**src/rtl/uart_tx_arbiter_if.sv**
```systemverilog
// Bundle between the requesters, the UART TX and the round-robin arbiter.
// The arbiter side uses modport master; the requester/UART side uses modport slave.
interface uart_tx_arbiter_if #(
  parameter int DATA_WIDTH = 8,
  parameter int NUM_REQ    = 4
);
  // Handshakes: req[i] is a level held until ack[i] pulses. DATA_VALID_TX is a
  // one-cycle load strobe, accepted by a busy_flag_TX rise or rejected by data_lost_TX.
  logic [NUM_REQ-1:0]            req;
  logic [NUM_REQ*DATA_WIDTH-1:0] req_data;
  logic [NUM_REQ-1:0]            grant;
  logic [NUM_REQ-1:0]            ack;
  logic [DATA_WIDTH-1:0]         P_DATA_IN_TX;
  logic                          DATA_VALID_TX;
  logic                          busy_flag_TX;
  logic                          data_lost_TX;
  logic                          arb_busy;
  logic                          drop_err;
  logic                          timeout_err;
  logic [1:0]                    state_dbg;

  modport master (
    input  req, req_data, busy_flag_TX, data_lost_TX,
    output grant, ack, P_DATA_IN_TX, DATA_VALID_TX, arb_busy, drop_err, timeout_err,
           state_dbg
  );

  modport slave (
    output req, req_data, busy_flag_TX, data_lost_TX,
    input  grant, ack, P_DATA_IN_TX, DATA_VALID_TX, arb_busy, drop_err, timeout_err,
           state_dbg
  );
endinterface

```
**src/rtl/uart_tx_arbiter.sv**
```systemverilog
// Round-robin sequencer sharing one UART TX among NUM_REQ requesters, one frame at a time.
// Define UART_ARB_TIMEOUT_EN to abort a load that the TX never acknowledges with busy.
module uart_tx_arbiter #(
  parameter int DATA_WIDTH = 8,
  parameter int NUM_REQ    = 4,
  parameter int TIMEOUT    = 64
) (
  input  logic              tx_clk,
  input  logic              rst,
  uart_tx_arbiter_if.master bus
);
  localparam int IW = (NUM_REQ > 1) ? $clog2(NUM_REQ) : 1;

  typedef enum logic [1:0] {
    IDLE      = 2'd0,
    LOAD      = 2'd1,
    WAIT_BUSY = 2'd2,
    WAIT_DONE = 2'd3
  } state_t;

  state_t                  state;
  logic [IW-1:0]           last;
  logic [IW-1:0]           owner;
  logic [NUM_REQ-1:0]      grant_q;
  logic [NUM_REQ-1:0]      ack_q;
  logic [DATA_WIDTH-1:0]   data_q;
  logic                    dv_q;
  logic                    arb_busy_q;
  logic                    drop_q;

  logic [NUM_REQ-1:0]      cand;
  logic                    pick_valid;
  logic [IW-1:0]           pick_idx;
  logic [IW-1:0]           idx;
  logic [NUM_REQ-1:0]      pick_oh;
  logic [DATA_WIDTH-1:0]   sel_data;

`ifdef UART_ARB_TIMEOUT_EN
  localparam int CW = $clog2(TIMEOUT + 1);
  logic [CW-1:0] tmo_cnt;
  logic          tmo_q;
`endif

  // A requester still holding req during its own ack cycle must not re-win immediately.
  assign cand = bus.req & ~ack_q;

  // Search last+1, last+2, ... ; iterating downwards lets the nearest candidate win.
  always_comb begin
    pick_valid = 1'b0;
    pick_idx   = '0;
    pick_oh    = '0;
    idx        = '0;
    for (int k = NUM_REQ; k >= 1; k--) begin
      idx = IW'((int'(last) + k) % NUM_REQ);
      if (cand[idx]) begin
        pick_valid    = 1'b1;
        pick_idx      = idx;
        pick_oh       = '0;
        pick_oh[idx]  = 1'b1;
      end
    end
  end

  always_comb begin
    sel_data = '0;
    for (int i = 0; i < NUM_REQ; i++) begin
      if (pick_idx == IW'(i)) sel_data = bus.req_data[i*DATA_WIDTH +: DATA_WIDTH];
    end
  end

  always_ff @(posedge tx_clk) begin
    if (rst) begin
      state      <= IDLE;
      last       <= IW'(NUM_REQ - 1);
      owner      <= '0;
      grant_q    <= '0;
      ack_q      <= '0;
      data_q     <= '0;
      dv_q       <= 1'b0;
      arb_busy_q <= 1'b0;
      drop_q     <= 1'b0;
`ifdef UART_ARB_TIMEOUT_EN
      tmo_cnt    <= '0;
      tmo_q      <= 1'b0;
`endif
    end else begin
      ack_q  <= '0;
      dv_q   <= 1'b0;
      drop_q <= 1'b0;
`ifdef UART_ARB_TIMEOUT_EN
      tmo_q  <= 1'b0;
`endif
      case (state)
        IDLE: begin
          if (pick_valid) begin
            owner      <= pick_idx;
            grant_q    <= pick_oh;
            data_q     <= sel_data;
            dv_q       <= 1'b1;
            arb_busy_q <= 1'b1;
            state      <= LOAD;
`ifdef UART_ARB_TIMEOUT_EN
            tmo_cnt    <= '0;
`endif
          end
        end
        LOAD: begin
`ifdef UART_ARB_TIMEOUT_EN
          tmo_cnt <= tmo_cnt + 1'b1;
`endif
          if (bus.data_lost_TX) begin
            drop_q     <= 1'b1;
            grant_q    <= '0;
            arb_busy_q <= 1'b0;
            state      <= IDLE;
          end else begin
            state <= WAIT_BUSY;
          end
        end
        WAIT_BUSY: begin
          // A rejected load keeps last unchanged so the same requester retries first.
          if (bus.data_lost_TX) begin
            drop_q     <= 1'b1;
            grant_q    <= '0;
            arb_busy_q <= 1'b0;
            state      <= IDLE;
          end else if (bus.busy_flag_TX) begin
            state <= WAIT_DONE;
          end
`ifdef UART_ARB_TIMEOUT_EN
          else if (tmo_cnt >= CW'(TIMEOUT - 1)) begin
            drop_q     <= 1'b1;
            tmo_q      <= 1'b1;
            grant_q    <= '0;
            arb_busy_q <= 1'b0;
            last       <= owner;
            state      <= IDLE;
          end else begin
            tmo_cnt <= tmo_cnt + 1'b1;
          end
`endif
        end
        WAIT_DONE: begin
          if (!bus.busy_flag_TX) begin
            ack_q      <= grant_q;
            grant_q    <= '0;
            last       <= owner;
            arb_busy_q <= 1'b0;
            state      <= IDLE;
          end
        end
        default: state <= IDLE;
      endcase
    end
  end

  assign bus.grant         = grant_q;
  assign bus.ack           = ack_q;
  assign bus.P_DATA_IN_TX  = data_q;
  assign bus.DATA_VALID_TX = dv_q;
  assign bus.arb_busy      = arb_busy_q;
  assign bus.drop_err      = drop_q;
  assign bus.state_dbg     = state;
`ifdef UART_ARB_TIMEOUT_EN
  assign bus.timeout_err   = tmo_q;
`else
  assign bus.timeout_err   = 1'b0;
`endif
endmodule

```
**src/flat_wrapper.sv**
```systemverilog
// flat-port wrapper written by rule: the top's interface ports become plain ports
module uart_tx_arbiter_flat 
#(
  parameter int DATA_WIDTH = 8,
  parameter int NUM_REQ    = 4,
  parameter int TIMEOUT    = 64
)
  (tx_clk, rst, bus_req, bus_req_data, bus_busy_flag_TX, bus_data_lost_TX, bus_grant, bus_ack, bus_P_DATA_IN_TX, bus_DATA_VALID_TX, bus_arb_busy, bus_drop_err, bus_timeout_err, bus_state_dbg);
  uart_tx_arbiter_if #(.DATA_WIDTH(DATA_WIDTH), .NUM_REQ(NUM_REQ)) bus_i ();
  input  logic tx_clk;
  input  logic rst;
  input wire logic [$bits(bus_i.req)-1:0] bus_req;
  input wire logic [$bits(bus_i.req_data)-1:0] bus_req_data;
  input wire logic [$bits(bus_i.busy_flag_TX)-1:0] bus_busy_flag_TX;
  input wire logic [$bits(bus_i.data_lost_TX)-1:0] bus_data_lost_TX;
  output wire logic [$bits(bus_i.grant)-1:0] bus_grant;
  output wire logic [$bits(bus_i.ack)-1:0] bus_ack;
  output wire logic [$bits(bus_i.P_DATA_IN_TX)-1:0] bus_P_DATA_IN_TX;
  output wire logic [$bits(bus_i.DATA_VALID_TX)-1:0] bus_DATA_VALID_TX;
  output wire logic [$bits(bus_i.arb_busy)-1:0] bus_arb_busy;
  output wire logic [$bits(bus_i.drop_err)-1:0] bus_drop_err;
  output wire logic [$bits(bus_i.timeout_err)-1:0] bus_timeout_err;
  output wire logic [$bits(bus_i.state_dbg)-1:0] bus_state_dbg;
  assign bus_i.req = bus_req;
  assign bus_i.req_data = bus_req_data;
  assign bus_i.busy_flag_TX = bus_busy_flag_TX;
  assign bus_i.data_lost_TX = bus_data_lost_TX;
  assign bus_grant = bus_i.grant;
  assign bus_ack = bus_i.ack;
  assign bus_P_DATA_IN_TX = bus_i.P_DATA_IN_TX;
  assign bus_DATA_VALID_TX = bus_i.DATA_VALID_TX;
  assign bus_arb_busy = bus_i.arb_busy;
  assign bus_drop_err = bus_i.drop_err;
  assign bus_timeout_err = bus_i.timeout_err;
  assign bus_state_dbg = bus_i.state_dbg;
  uart_tx_arbiter #(.DATA_WIDTH(DATA_WIDTH), .NUM_REQ(NUM_REQ), .TIMEOUT(TIMEOUT)) u_core (.tx_clk(tx_clk), .rst(rst), .bus(bus_i));
endmodule
```
**config.mk**
```make
export PLATFORM = asap7
export DESIGN_NAME = uart_tx_arbiter_flat
export DESIGN_NICKNAME = d
export VERILOG_FILES = /design/src/rtl/uart_tx_arbiter_if.sv /design/src/rtl/uart_tx_arbiter.sv /design/src/flat_wrapper.sv
export SDC_FILE = /design/constraint.sdc
export NUM_CORES = 1
export LEC_CHECK = 0
export BUFFER_PORTS_ARGS = -buffer_cell BUFx4_ASAP7_75t_R
export CORE_UTILIZATION = 56
export CORNER = BC
export CTS_BUF_LIST = BUFx4_ASAP7_75t_R BUFx8_ASAP7_75t_R BUFx16f_ASAP7_75t_R
export CTS_CLUSTER_DIAMETER = 40
export DETAILED_ROUTE_END_ITERATION = 10
export PLACE_DENSITY = 0.95
export SETUP_SLACK_MARGIN = 5.0
export SYNTH_ARGS = -nofsm -noshare
export SYNTH_HDL_FRONTEND = slang
export SYNTH_SLANG_ARGS = --single-unit
```
**constraint.sdc**
```tcl
# times in ps, capacitances in fF
create_clock -name tx_clk -period 510 [get_ports tx_clk]
set_input_delay 51 -clock tx_clk [delete_from_list [all_inputs] [get_ports tx_clk]]
set_output_delay 51 -clock tx_clk [all_outputs]
set_load 2 [all_outputs]
```
# After elaboration in Yosys (flattened, before gate mapping)
# Cells that the tools add are included.
[word_totals]
regBits = 25
[classes]
addsub = 4
n_lt_le_gt_ge = 8
n_eq_ne = 10
muxes = 48
bitwise_logic = 6
reduce_logical = 14
[ops]
columns = ["cell", "count"]
rows = [
  ["$mux 8", 4],
  ["$mux 4", 7],
  ["$mux 2", 9],
  ["$mux 1", 17],
  ["$lt 2x3->1 const B", 4],
  ["$pmux 4 s3", 1],
  ["$bmux 1 s2", 4],
  ["$demux 1 s2", 4],
  ["$eq 2x2->1 const B", 4],
  ["$ge 2x1->1 const B", 4],
  ["$pmux 2 s4", 1],
  ["$reduce_and 3->1", 2],
  ["$reduce_or 2->1", 3],
  ["$add 2x1->2 const B", 2],
  ["$add 2x2->2 const B", 2],
  ["$and 4x4->4", 1],
  ["$eq 2x1->1 const B", 2],
  ["$logic_and 1x1->1", 4],
  ["$logic_not 2->1", 2],
  ["$ne 2x1->1 const B", 2],
  ["$not 1->1", 4],
  ["$not 4->4", 1],
  ["$reduce_and 2->1", 2],
  ["$ne 3x3->1 const B", 1],
  ["other kinds (3)", 3],
]

# Depth between registers and ports, before layout
# Gate-level depths: netlist (run 1).
[depth]
word_depth = 13
ltp_mapped = 7
mapped_depth_nobuf = 5

# Worst setup path before layout (run 1)
# No wires, ideal clock.
[synth_timing]
path_type = "register -> register"
startpoint = "register u_core.ack_q[1] (netlist: u_core.bus.ack[1])"
endpoint = "register u_core.data_q[0] (netlist: u_core.bus.P_DATA_IN_TX[0])"
setup_ps = 15.2
arrival_time_ps = 166.2
setup_slack_ps = 328.6
path_stages_with_launch = 7
n_path_buf = 1
period_less_slack_ps = 181.4
path_cell_list = "DFFHQNx1 -> NAND2x1 -> AO221x1 -> OA21x2 -> BUFx2 -> OA21x2 -> OA31x2"
[synth_via]
elab_chain_cells = 13
[synth_lines]
columns = ["element", "line", "rtl"]
rows = [
  ["from (decl)", "uart_tx_arbiter.sv:25", "logic [NUM_REQ-1:0] ack_q;"],
  ["from (signal assigned)", "uart_tx_arbiter.sv:145", "ack_q <= grant_q;"],
  ["$not 4->4 *", "uart_tx_arbiter.sv:45", "assign cand = bus.req & ~ack_q;"],
  ["$and 4x4->4 *", "uart_tx_arbiter.sv:45", ""],
  ["$bmux 1 s2", "uart_tx_arbiter.sv:55", "if (cand[idx]) begin"],
  ["$mux 1 (not written as such)", "uart_tx_arbiter.sv:55", ""],
  ["$mux 2 (4 in a row)", "uart_tx_arbiter.sv:55", ""],
  ["$logic_not 2->1", "uart_tx_arbiter.sv:67", "if (pick_idx == IW'(i)) sel_data = bus.req_data[i*DATA_WIDTH +: DATA_WIDTH];"],
  ["$mux 8 (4 in a row)", "uart_tx_arbiter.sv:67", ""],
  ["to (signal assigned)", "uart_tx_arbiter.sv:98", "data_q <= sel_data;"],
  ["to (decl)", "uart_tx_arbiter.sv:26", "logic [DATA_WIDTH-1:0] data_q;"],
]
# Mark *: on every way between the ends. The rest lies on a longest branch, timed or not. The select of a mux whose other input is x is not followed.
# A chain may end at the register's enable or synchronous reset.

# Worst setup path in the final report (run 1)
[layout_timing]
startpoint = "register u_core.last[1]"
endpoint = "register u_core.data_q[1] (netlist: u_core.bus.P_DATA_IN_TX[1])"
[layout_via]
elab_chain_cells = 12
[layout_lines]
columns = ["element", "line", "rtl"]
rows = [
  ["from (decl)", "uart_tx_arbiter.sv:22", "logic [IW-1:0] last;"],
  ["from (signal assigned)", "uart_tx_arbiter.sv:74", "last <= IW'(NUM_REQ - 1);"],
  ["from (signal assigned)", "uart_tx_arbiter.sv:147", "last <= owner;"],
  ["$add 2x1->2", "uart_tx_arbiter.sv:54", "idx = IW'((int'(last) + k) % NUM_REQ);"],
  ["$bmux 1 s2", "uart_tx_arbiter.sv:55", ""],
  ["$mux 1 (not written as such)", "uart_tx_arbiter.sv:55", ""],
  ["$mux 2 (4 in a row)", "uart_tx_arbiter.sv:55", ""],
  ["$logic_not 2->1", "uart_tx_arbiter.sv:67", ""],
  ["$mux 8 (4 in a row)", "uart_tx_arbiter.sv:67", ""],
]
# Several ways; a longest one is shown, not always the timed one. The select of a mux whose other input is x is not followed.

==> results of run 1 <==
-- power by group through the flow --
stage	Combinational [W]	Clock, W	Sequential (W)
6_report	0.0000742	0.0000407	0.0000865
5_1_grt	0.0000773	0.0000428	0.0000867
4_1_cts	0.0000746	0.0000409	0.0000865
3_5_place_dp	0.0000744	0	0.0000893
3_3_place_gp	0.0000739	0	0.0000892
2_1_floorplan	0.0000539	0	0.0000881
-- per-stage QoR --
| step | std cells | hold WS (ps) |
|---|---|---|
| after floorplan | 209 | 40.2 |
| after global placement | 303 | 41.3 |
| after detailed placement | 303 | 42.1 |
| after CTS | 307 | 24.1 |
| after global routing | 307 | 24.1 |
| final | 307 | 24.5 |
-- final timing paths --
check | slack [ps] | to | cells past startpoint
worst min register to register | 42 | u_core.bus.ack[2] | 1
worst min-delay path | 25 | u_core.bus.state_dbg[0] | 2
worst max-delay path | 286 | u_core.bus.P_DATA_IN_TX[1] | 5
worst max register to register | 286 | u_core.bus.P_DATA_IN_TX[1] | 5
-- cells by family after synthesis --
kind of cell,count (synthesis)
DFF,25
xor gates and xnor gates,1
other,1
buffers and inverters,56
AOI/OAI and AO/OA,58
and+or+nand+nor,68
-- state kept, by name (all words and copies together), names as in the netlist --
name	flops
u_core.bus.grant	4
u_core.bus.state_dbg	2
u_core.owner	2
u_core.bus.ack	4
u_core.bus.DATA_VALID_TX	1
u_core.bus.arb_busy	1
u_core.bus.P_DATA_IN_TX	8
u_core.last	2
u_core.bus.drop_err	1
-- routing by layer --
metal	vias up	share of wire, %	track usage, %
M2	864	37	15.1
M4	22	13	4.95
M7	-	0	0
M3	107	45	14.2
M5	0	4.6	3.36
M1	762	-	-
M6	0	0	0
-- worst register-to-register path, stage delays in order, from the launching register on --
cell      delay (ps)
DFFHQNx1          59
AO31x2            29
OA221x2           57
AND2x2            36
OA21x2            16
OA31x2            19
-- synth_stat cells, types with 4 or more instances --
cell      number  area [sq um]
INVx1         42          1.84
OA21x2        28          2.86
DFFHQNx1      25          7.29
AND2x2        23          2.01
NOR2x1        23          2.01
BUFx2          8         0.583
OA31x2         8          1.75
NAND2x1        7         0.612
AO21x1         4         0.350
OAI22x1        4         0.583
OR2x2          4         0.350
OR3x1          4         0.350
-- final cells by class --
class	count	area (sq um)	share of cell area [%]
Clock buffer	4	0.408	1.31
Inverter	42	1.84	5.90
Multi-Input combinational cell	127	14.1	45.1
Sequential cell	25	7.29	23.4
Tap cell	48	1.40	4.49
Tie cell	1	0.0437	0.140
Timing Repair Buffer	60	6.12	19.7
==> out/summary.txt, run 1 <==
M2 WL -> 159 microns
Final Skew -> 2.12 ps
Synth warn -> 1
CTS buffer count -> 3
Max_cap viols -> 0
CP top delay family -> compound AO/OA/AOI/OAI gates
RSZ-0062 raised after global routing -> false
Final ANT Viol Nets -> 0
Mapped Area -> 24.6 sq um
H-tree depth -> 1
Synth Area per Inst -> 0.118 sq um
Wire per inst -> 1.41 microns
Rows -> 24
Layout cell share with drive strength beyond 1 -> 52.9%
Simple-gate share of the synthesized area -> 25.0%
Critical path type -> flip-flop to flip-flop
Total gr overflow -> 0
Post-synthesis sequential area ratio -> 29.7%
Peak VDD IR -> 1.56 mV
Crit Reg-Reg Startpoint -> u_core.last[1]
# setup viols final -> 0
CP bufs+invs -> 0
Critical path's largest stage delay -> 59 ps
Async SR Flop Fraction -> 0%
FMAX -> 4470 MHz
Crit path capture type -> flip-flop
Routed M3 length -> 196 microns
Post-Syn Instances -> 209
CTS sink count -> 25
Slowest CP cell -> DFFHQNx1
P_int -> 0.000144 W
Final Hold Viols -> 0
Vias in the first global route -> 1645
Setup TNS -> 0 ps
Die Ht -> 8.62 microns
Post-CTS setup buffer count -> 0
Power per cell area -> 6460 nW/um^2
Synth-to-layout area growth -> 26.8%
Clk root buf -> BUFx4
CP Cell Sequence -> AO31x2 > OA221x2 > AND2x2 > OA21x2 > OA31x2
Cts hold-fix bufs -> 0
Critical path launch point type -> flip-flop
Filler cells -> 218
Post-synthesis adder-cell area fraction -> 0%
Main combinational cell family by area after synthesis -> compound AO/OA/AOI/OAI gates
Switching part of the total -> 28.7%
Seq pwr share -> 42.9%
Most frequent cells in the layout -> BUFx4 (64), INVx1 (42), OA21x2 (28)
HP Class -> input port to flip-flop
Arr. time, crit path -> 256 ps
Commonest non-fill, non-tap cell in the layout -> BUFx4
Ant diodes -> 0
Worst slack, placed -> 277 ps
Final Util -> 73.0%
Detail Route M4 WL -> 57 microns
Clock Power Share -> 20.2%
Status -> finished, final reports clean
Syn Nets -> 249
Total GRT Usage -> 7.66%
CTS tree -> built
Flop and latch count out of synthesis -> 25
Max Slew Vio Count -> 0
Initial DRC count -> 30
Total Nets Final -> 300
DR vias -> 1755
DR vias/cell -> 5.72
Top Ports -> 62
Tot Pwr -> 0.000201 W
Largest net degree at the start of global routing -> 35
Ys flop type -> DFFHQNx1
Worst Path Max Fanout -> 34
Design area -> 31.2 sq um
P_leak -> 19.3 nW
Die area -> 74.4 sq um
First-pass GRT wire length -> 741 microns
Clock Latency Late Sink -> 40 ps
Distinct cells, synth -> 31
Combinational power share -> 36.8%
NetSw -> 0.0000578 W
Minimum clock period -> 224 ps
Slew HR -> 63.9%
Cts repair resizes -> 0
Hold_sp -> rst
Pre-Repair DR Iteration Count -> 3
Die width -> 8.62 microns
Dpl cell area -> 30.7 sq um
GP Congestion -> 0.534
Post-synthesis compound-gate area fraction -> 31.5%
CTS clk-pin slew, worst paths -> 20 ps
Least-Margin Pin Slew -> 115 ps
CP required -> 543 ps
Critical Path Start -> u_core.last[1]
CTS Buffer Depth -> 2
Core area -> 42.7 sq um
Xor/xnor share of the synthesized area -> 0.653%
DRC viols -> 0
Final WL -> 433 microns
I/O Buffers -> 60
Final WS setup -> 286 ps
HPWL after DPL -> 351 microns
Final Cycle Share -> 43.8%
Initial core utilization -> 57.5%
(Power assumes the default switching activity.)
==> inputs of run 2 (changes only) <==
--- a/config.mk
+++ b/config.mk
@@ -6,12 +6,12 @@
 export NUM_CORES = 1
 export LEC_CHECK = 0
 export BUFFER_PORTS_ARGS = -buffer_cell BUFx4_ASAP7_75t_R
-export CORE_UTILIZATION = 56
+export CORE_UTILIZATION = 52
 export CORNER = BC
 export CTS_BUF_LIST = BUFx4_ASAP7_75t_R BUFx8_ASAP7_75t_R BUFx16f_ASAP7_75t_R
 export CTS_CLUSTER_DIAMETER = 40
 export DETAILED_ROUTE_END_ITERATION = 10
-export PLACE_DENSITY = 0.95
+export PLACE_DENSITY = 0.93
 export SETUP_SLACK_MARGIN = 5.0
 export SYNTH_ARGS = -nofsm -noshare
 export SYNTH_HDL_FRONTEND = slang
==> constraint.sdc (replaced) <==
# times in ps, capacitances in fF
create_clock -name tx_clk -period 220 [get_ports tx_clk]
set_input_delay 22 -clock tx_clk [delete_from_list [all_inputs] [get_ports tx_clk]]
set_output_delay 22 -clock tx_clk [all_outputs]
set_load 2 [all_outputs]
==> out/summary.txt, run 2 (synthesis gave the netlist of run 1 again) <==
Status -> finished, final reports clean (unchanged)
Total GRT Usage -> 7.64% (was 7.66%)
Minimum clock period -> 202 ps (was 224 ps)
Max Slew Vio Count -> 0 (unchanged)
Final Skew -> 2.54 ps (was 2.12 ps)
GP Congestion -> 0.512 (was 0.534)
CP required -> 253 ps (was 543 ps)
Clk root buf -> BUFx4 (unchanged)
Critical path type -> flip-flop to flip-flop (unchanged)
Vias in the first global route -> 1819 (was 1645)
Max_cap viols -> 0 (unchanged)
Total Nets Final -> 304 (was 300)
Die Ht -> 8.87 microns (was 8.62 microns)
Max reg flops -> 8 (unchanged)
DR vias -> 1788 (was 1755)
Wire per inst -> 1.43 microns (was 1.41 microns)
Hold Path Depth -> 3 (was 2)
Hold_sp -> rst (unchanged)
Post-CTS setup buffer count -> 0 (unchanged)
Tot Pwr -> 0.000462 W (was 0.000201 W)
I/O Buffers -> 60 (unchanged)
Die width -> 8.87 microns (was 8.62 microns)
Critical path launch point type -> flip-flop (unchanged)
CTS Buffer Depth -> 2 (unchanged)
HP Class -> input port to flip-flop (unchanged)
Top Ports -> 62 (unchanged)
Filler cells -> 241 (was 218)
First-pass GRT wire length -> 773 microns (was 741 microns)
RSZ-0062 raised after global routing -> false (unchanged)
Power per cell area -> 14600 nW/um^2 (was 6460 nW/um^2)
Final Hold Viols -> 0 (unchanged)
Crit path capture type -> flip-flop (unchanged)
Final Cycle Share -> 91.7% (was 43.8%)
Cts repair resizes -> 0 (unchanged)
Synth-to-layout area growth -> 28.4% (was 26.8%)
Crit Reg-Reg Startpoint -> u_core.bus.ack[3] (was u_core.last[1])
Core area -> 45.9 sq um (was 42.7 sq um)
Setup TNS -> 0 ps (unchanged)
Total gr overflow -> 0 (unchanged)
Worst Path Max Fanout -> 34 (unchanged)
Critical Path Start -> u_core.bus.ack[3] (was u_core.last[1])
CTS sink count -> 25 (unchanged)
Rows -> 25 (was 24)
Final WL -> 448 microns (was 433 microns)
Peak VDD IR -> 3.62 mV (was 1.56 mV)
Initial core utilization -> 53.5% (was 57.5%)
Cts hold-fix bufs -> 2 (was 0)
H-tree depth -> 1 (unchanged)
CTS clk-pin slew, worst paths -> 20 ps (about the same)
Commonest non-fill, non-tap cell in the layout -> BUFx4 (unchanged)
Least-Margin Pin Slew -> 73.2 ps (was 115 ps)
Slew HR -> 77.1% (was 63.9%)
Final Util -> 68.7% (was 73.0%)
DRC viols -> 0 (unchanged)
CTS buffer count -> 3 (unchanged)
DR vias/cell -> 5.71 (was 5.72)
P_leak -> 19.5 nW (was 19.3 nW)
Final ANT Viol Nets -> 0 (unchanged)
CTS tree -> built (unchanged)
Die area -> 78.7 sq um (was 74.4 sq um)
Initial DRC count -> 14 (was 30)
# setup viols final -> 0 (unchanged)
Most frequent cells in the layout -> BUFx4 (63), INVx1 (42), OA21x2 (28) (was BUFx4 (64), INVx1 (42), OA21x2 (28))
Reg2reg path depth -> 6 (was 5)
Pre-Repair DR Iteration Count -> 2 (was 3)
Ant diodes -> 0 (unchanged)
HPWL after DPL -> 370 microns (was 351 microns)
Layout cell share with drive strength beyond 1 -> 53.6% (was 52.9%)
FMAX -> 4960 MHz (was 4470 MHz)
Arr. time, crit path -> 235 ps (was 256 ps)
Clock Latency Late Sink -> 40 ps (about the same)
Flop2flop setup slack -> 18 ps (was 286 ps)
Largest net degree at the start of global routing -> 35 (unchanged)
## run 2: where the power goes
part | switching [W] | internal [W]
clock network | 0.0000523 | 0.0000345
logic | 0.0000754 | 0.0000994
registers | 0.00000849 | 0.000192
## run 2: path summary, 6_finish.rpt
path	end
worst min register to register	u_core.bus.ack[0]
worst max-delay path	u_core.bus.P_DATA_IN_TX[4]
worst max register to register	u_core.bus.P_DATA_IN_TX[4]
worst min-delay path	u_core.bus.state_dbg[0]
## run 2: final cells by class
cell class              count  area (sq um)  share of cell area, %
clock buffers               3         0.306                  0.970
clock inverters             1        0.0583                  0.185
inverters                  42          1.84                   5.82
multi-input cells         127          14.1                   44.5
flip-flops and latches     25          7.29                   23.1
well taps                  50          1.46                   4.62
tie cells                   1        0.0437                  0.139
repair buffers             64          6.50                   20.6
## run 2: per-stage QoR
stage               setup WS, ps  hold slack, ps  instance area, sq um  cells
finish                      18.2            6.30                  31.6    313
global route                14.2            6.39                  31.6    313
CTS                         21.5            6.19                  31.6    313
detailed placement          19.5            39.4                  31.0    307
global placement            21.2            39.2                  31.0    307
floorplan                   38.6            21.5                  24.6    209
## run 2: routing by layer
layer / global-route usage, % / wire [microns] / share of wire, % / vias to the layer above
M1: - / - / - / 770
M2: 14.3 / 148 / 33 / 886
M3: 14.9 / 209 / 47 / 101
M4: 4.33 / 61 / 14 / 31
M5: 3.99 / 29 / 6.5 / 0
M6: 0 / 0 / 0 / 0
M7: 0 / 0 / 0 / -
## run 2: worst max-delay path: stages, from the launching register on
cell and delay, ps:
DFFHQNx1 59, AO22x2 28, OA221x2 18, BUFx6f 21
AND2x2 22, OA21x2 15, OA31x2 19
==> inputs of run 3 (changes only) <==
--- a/config.mk
+++ b/config.mk
@@ -5,8 +5,9 @@
 export SDC_FILE = /design/constraint.sdc
 export NUM_CORES = 1
 export LEC_CHECK = 0
+export ABC_AREA = 1
 export BUFFER_PORTS_ARGS = -buffer_cell BUFx4_ASAP7_75t_R
-export CORE_UTILIZATION = 52
+export CORE_UTILIZATION = 54
 export CORNER = BC
 export CTS_BUF_LIST = BUFx4_ASAP7_75t_R BUFx8_ASAP7_75t_R BUFx16f_ASAP7_75t_R
 export CTS_CLUSTER_DIAMETER = 40
==> out/summary.txt, run 3 <==
# setup viols final -> 16 (was 0)
CP most frequent cell -> AOI21x1
Die width -> 9.44 microns (was 8.87 microns)
First-pass GRT wire length -> 1200 microns (was 773 microns)
CP Capture Point -> u_core.bus.P_DATA_IN_TX[2] (was u_core.bus.P_DATA_IN_TX[4])
FMAX -> 4220 MHz (was 4960 MHz)
Max Slew Vio Count -> 0 (unchanged)
GP Congestion -> 0.569 (was 0.512)
Cell taking the most area after synthesis -> DFFHQNx1 (unchanged)
Critical path's largest stage delay -> 43 ps (was 59 ps)
CP required -> 256 ps (was 253 ps)
Reg2reg path depth -> 12 (was 6)
HP Class -> input port to flip-flop (unchanged)
Synth Area per Inst -> 0.114 sq um (was 0.118 sq um)
Critical path type -> flip-flop to flip-flop (unchanged)
Max reg flops -> 8 (unchanged)
Worst Path Max Fanout -> 7 (was 34)
Hold slack final -> 6.05 ps (was 6.30 ps)
Async SR Flop Fraction -> 0% (unchanged)
CTS clk-pin slew, worst paths -> 23 ps (was 20 ps)
Ranking of synthesized cells by area -> DFFHQNx1 (24%), AOI21x1 (12%), NAND2x1 (10%) (was DFFHQNx1 (30%), OA21x2 (12%), AND2x2 (8.2%))
CTS buffer count -> 3 (unchanged)
Crit path capture type -> flip-flop (unchanged)
Critical Path Start -> u_core.last[0] (was u_core.bus.ack[3])
H-tree depth -> 1 (unchanged)
Layout cell share with drive strength beyond 1 -> 44.8% (was 53.6%)
Clk root buf -> BUFx4 (unchanged)
Routed M3 length -> 414 microns (was 209 microns)
Vias in the first global route -> 2675 (was 1819)
DR vias -> 2696 (was 1788)
Synth top cells by count -> INVx1 (40), NAND2x1 (35), AOI21x1 (31), NOR2x1 (31), DFFHQNx1 (25) (was INVx1 (42), OA21x2 (28), DFFHQNx1 (25), AND2x2 (23), NOR2x1 (23))
Total GRT Usage -> 10.6% (was 7.64%)
CTS Buffer Depth -> 2 (unchanged)
DR vias/cell -> 6.26 (was 5.71)
Commonest non-fill, non-tap cell in the layout -> BUFx4 (unchanged)
Synth-to-layout area growth -> 47.5% (was 28.4%)
CTS sink count -> 25 (unchanged)
Pre-Repair DR Iteration Count -> 3 (was 2)
Final Skew -> 3.68 ps (was 2.54 ps)
Mapped Area -> 29.9 sq um (was 24.6 sq um)
Top cell type's share of synthesized area -> 24.4% (was 29.7%)
Synth warn -> 1 (unchanged)
Worst R2R End -> u_core.bus.P_DATA_IN_TX[2] (was u_core.bus.P_DATA_IN_TX[4])
Peak VDD IR -> 4.91 mV (was 3.62 mV)
Most frequent cells in the layout -> BUFx4 (63), BUFx3 (40), INVx1 (38) (was BUFx4 (63), INVx1 (42), OA21x2 (28))
Distinct cells, synth -> 30 (was 31)
Rows -> 27 (was 25)
HPWL after DPL -> 568 microns (was 370 microns)
Total Nets Final -> 418 (was 304)
Max_cap viols -> 0 (unchanged)
Least-Margin Pin Slew -> 69.3 ps (was 73.2 ps)
Total gr overflow -> 0 (unchanged)
DRC viols -> 0 (unchanged)
Core area -> 53.9 sq um (was 45.9 sq um)
Flop and latch count out of synthesis -> 25 (unchanged)
Wire per inst -> 1.77 microns (was 1.43 microns)
Post-synthesis sequential area ratio -> 24.4% (was 29.7%)
CP Cell Sequence -> BUFx6f > XNOR2x1 > BUFx6f > AOI21x1 > NOR2x1 > NAND2x1 > AOI21x1 > NOR2x2 > NAND3x1 > NAND2x1 > NOR2x1 > AOI21x1 (was AO22x2 > OA221x2 > BUFx6f > AND2x2 > OA21x2 > OA31x2)
Slowest CP cell -> DFFHQNx1 (unchanged)
Flop2flop setup slack -> -17 ps (was 18 ps)
Status -> finished, violations left (was finished, final reports clean)
I/O Buffers -> 60 (unchanged)
Initial DRC count -> 42 (was 14)
Final Cycle Share -> 108% (was 91.7%)
Syn Nets -> 302 (was 249)
Final Hold Viols -> 0 (unchanged)
M2 WL -> 246 microns (was 148 microns)
Failing checks -> setup timing
Clock Latency Late Sink -> 43 ps (was 40 ps)
CTS tree -> built (unchanged)
Final WL -> 763 microns (was 448 microns)
Final ANT Viol Nets -> 0 (unchanged)
Detail Route M4 WL -> 60 microns (was 61 microns)
Crit Reg-Reg Startpoint -> u_core.last[0] (was u_core.bus.ack[3])
Post-Syn Instances -> 262 (was 209)
Critical path launch point type -> flip-flop (unchanged)
Most common cell in the netlist -> INVx1 (unchanged)
Power per cell area -> 13600 nW/um^2 (was 14600 nW/um^2)
Top Ports -> 62 (unchanged)
RSZ-0062 raised after global routing -> true (was false)
Arr. time, crit path -> 273 ps (was 235 ps)
Hold_sp -> bus_data_lost_TX (was rst)
Initial core utilization -> 55.4% (was 53.5%)
Die area -> 89.1 sq um (was 78.7 sq um)
Minimum clock period -> 237 ps (was 202 ps)
Final Util -> 81.8% (was 68.7%)
Final WS setup -> -17.2 ps (was 18.2 ps)
Slew HR -> 78.3% (was 77.1%)
P_leak -> 31.5 nW (was 19.5 nW)
Ant diodes -> 0 (unchanged)
Largest net degree at the start of global routing -> 17 (was 35)
Ys flop type -> DFFHQNx1 (unchanged)
Die Ht -> 9.44 microns (was 8.87 microns)
==> run 3: cell count changes after synthesis, sizes merged, moves of 4 or more <==
cell   previous run  this run
OAI22             4         0
NAND3             0        12
AND2             25         7
AND3              3        13
AOI21             3        31
OAI21             1        19
AO21              4        17
OA21             28         4
NAND2             8        37
NOR2             23        34
OR2               4         0
OR3               4         0
OA31              8         0
==> run 3: how the worst min path moves through the flow <==
| stage | to | slack, ps | cells after the start |
|---|---|---|---|
| after global placement | u_core.bus.drop_err | 40 | 2 |
| final | u_core.bus.drop_err | 6 | 3 |
| after global routing | u_core.bus.drop_err | 7 | 3 |
| after detailed placement | u_core.bus.drop_err | 40 | 2 |
| after CTS | u_core.bus.drop_err | 6 | 3 |
| after floorplan | u_core.bus.drop_err | 22 | 1 |
==> run 3: per-stage QoR <==
step           setup slack (ps)  TNS [ps]  instance area (sq um)  power [W]  std cells
2_1_floorplan             -15.3      -113                   30.1   0.000389        262
3_3_place_gp              -15.5      -148                   40.3   0.000471        406
3_5_place_dp              -19.6      -196                   40.3   0.000475        406
4_1_cts                   -11.8      -129                   43.3   0.000587        424
5_1_grt                   -23.0      -305                   44.1   0.000616        431
6_report                  -17.2      -208                   44.1   0.000602        431
==> run 3: cell families (layout without fill, tap and decap cells) <==
logic type | after synthesis | in the layout | synth area share (%)
simple gates | 108 | 109 | 36.6
compound gates | 72 | 72 | 26.3
buf+inv | 54 | 168 | 11.5
flops | 25 | 25 | 24.4
xor+xnor | 2 | 2 | 1.12
other cells | 1 | 1 | 0.146
==> run 3: worst max-delay path, delay by kind of cell (launching register included) <==
family / cells / cell delay (ps)
simple gates: 6 / 87
xor+xnor: 1 / 21
buf+inv: 2 / 38
compound gates: 3 / 36
flops: 1 / 43
==> run 3: area by class of cell <==
class / count / area, sq um
multi-input combinational: 183 / 20.5
tap: 54 / 1.57
clock inverter: 1 / 0.117
tie: 1 / 0.0437
timing repair buffer: 121 / 12.2
clock buffer: 3 / 0.306
fill: 204 / 9.81
inverter: 43 / 2.08
sequential: 25 / 7.32
==> run 3: repair_timing <==
item | CTS | global route
setup endpoints to repair | 15 | 17
pin swaps | 17 | 28
resized for setup | 26 | 8
cloned | 1 | 0
setup buffers | 6 | 7
hold buffers | 7 | 0
hold endpoints to repair | 10 | 0
==> run 3: power by group <==
part	total [W]	switching (W)	internal, W
Combinational	0.000295	0.000153	0.000142
Sequential	0.000208	0.0000110	0.000197
Clock	0.0000994	0.0000618	0.0000376
Total	0.000602	0.000226	0.000376
==> run 3: per-layer routing <==
layer  share of wire [%]  global-route usage, %
M7                     0                      0
M3                    54                   24.5
M5                   5.6                   3.87
M2                    32                   20.3
M6                     0                      0
M4                   7.9                   2.41
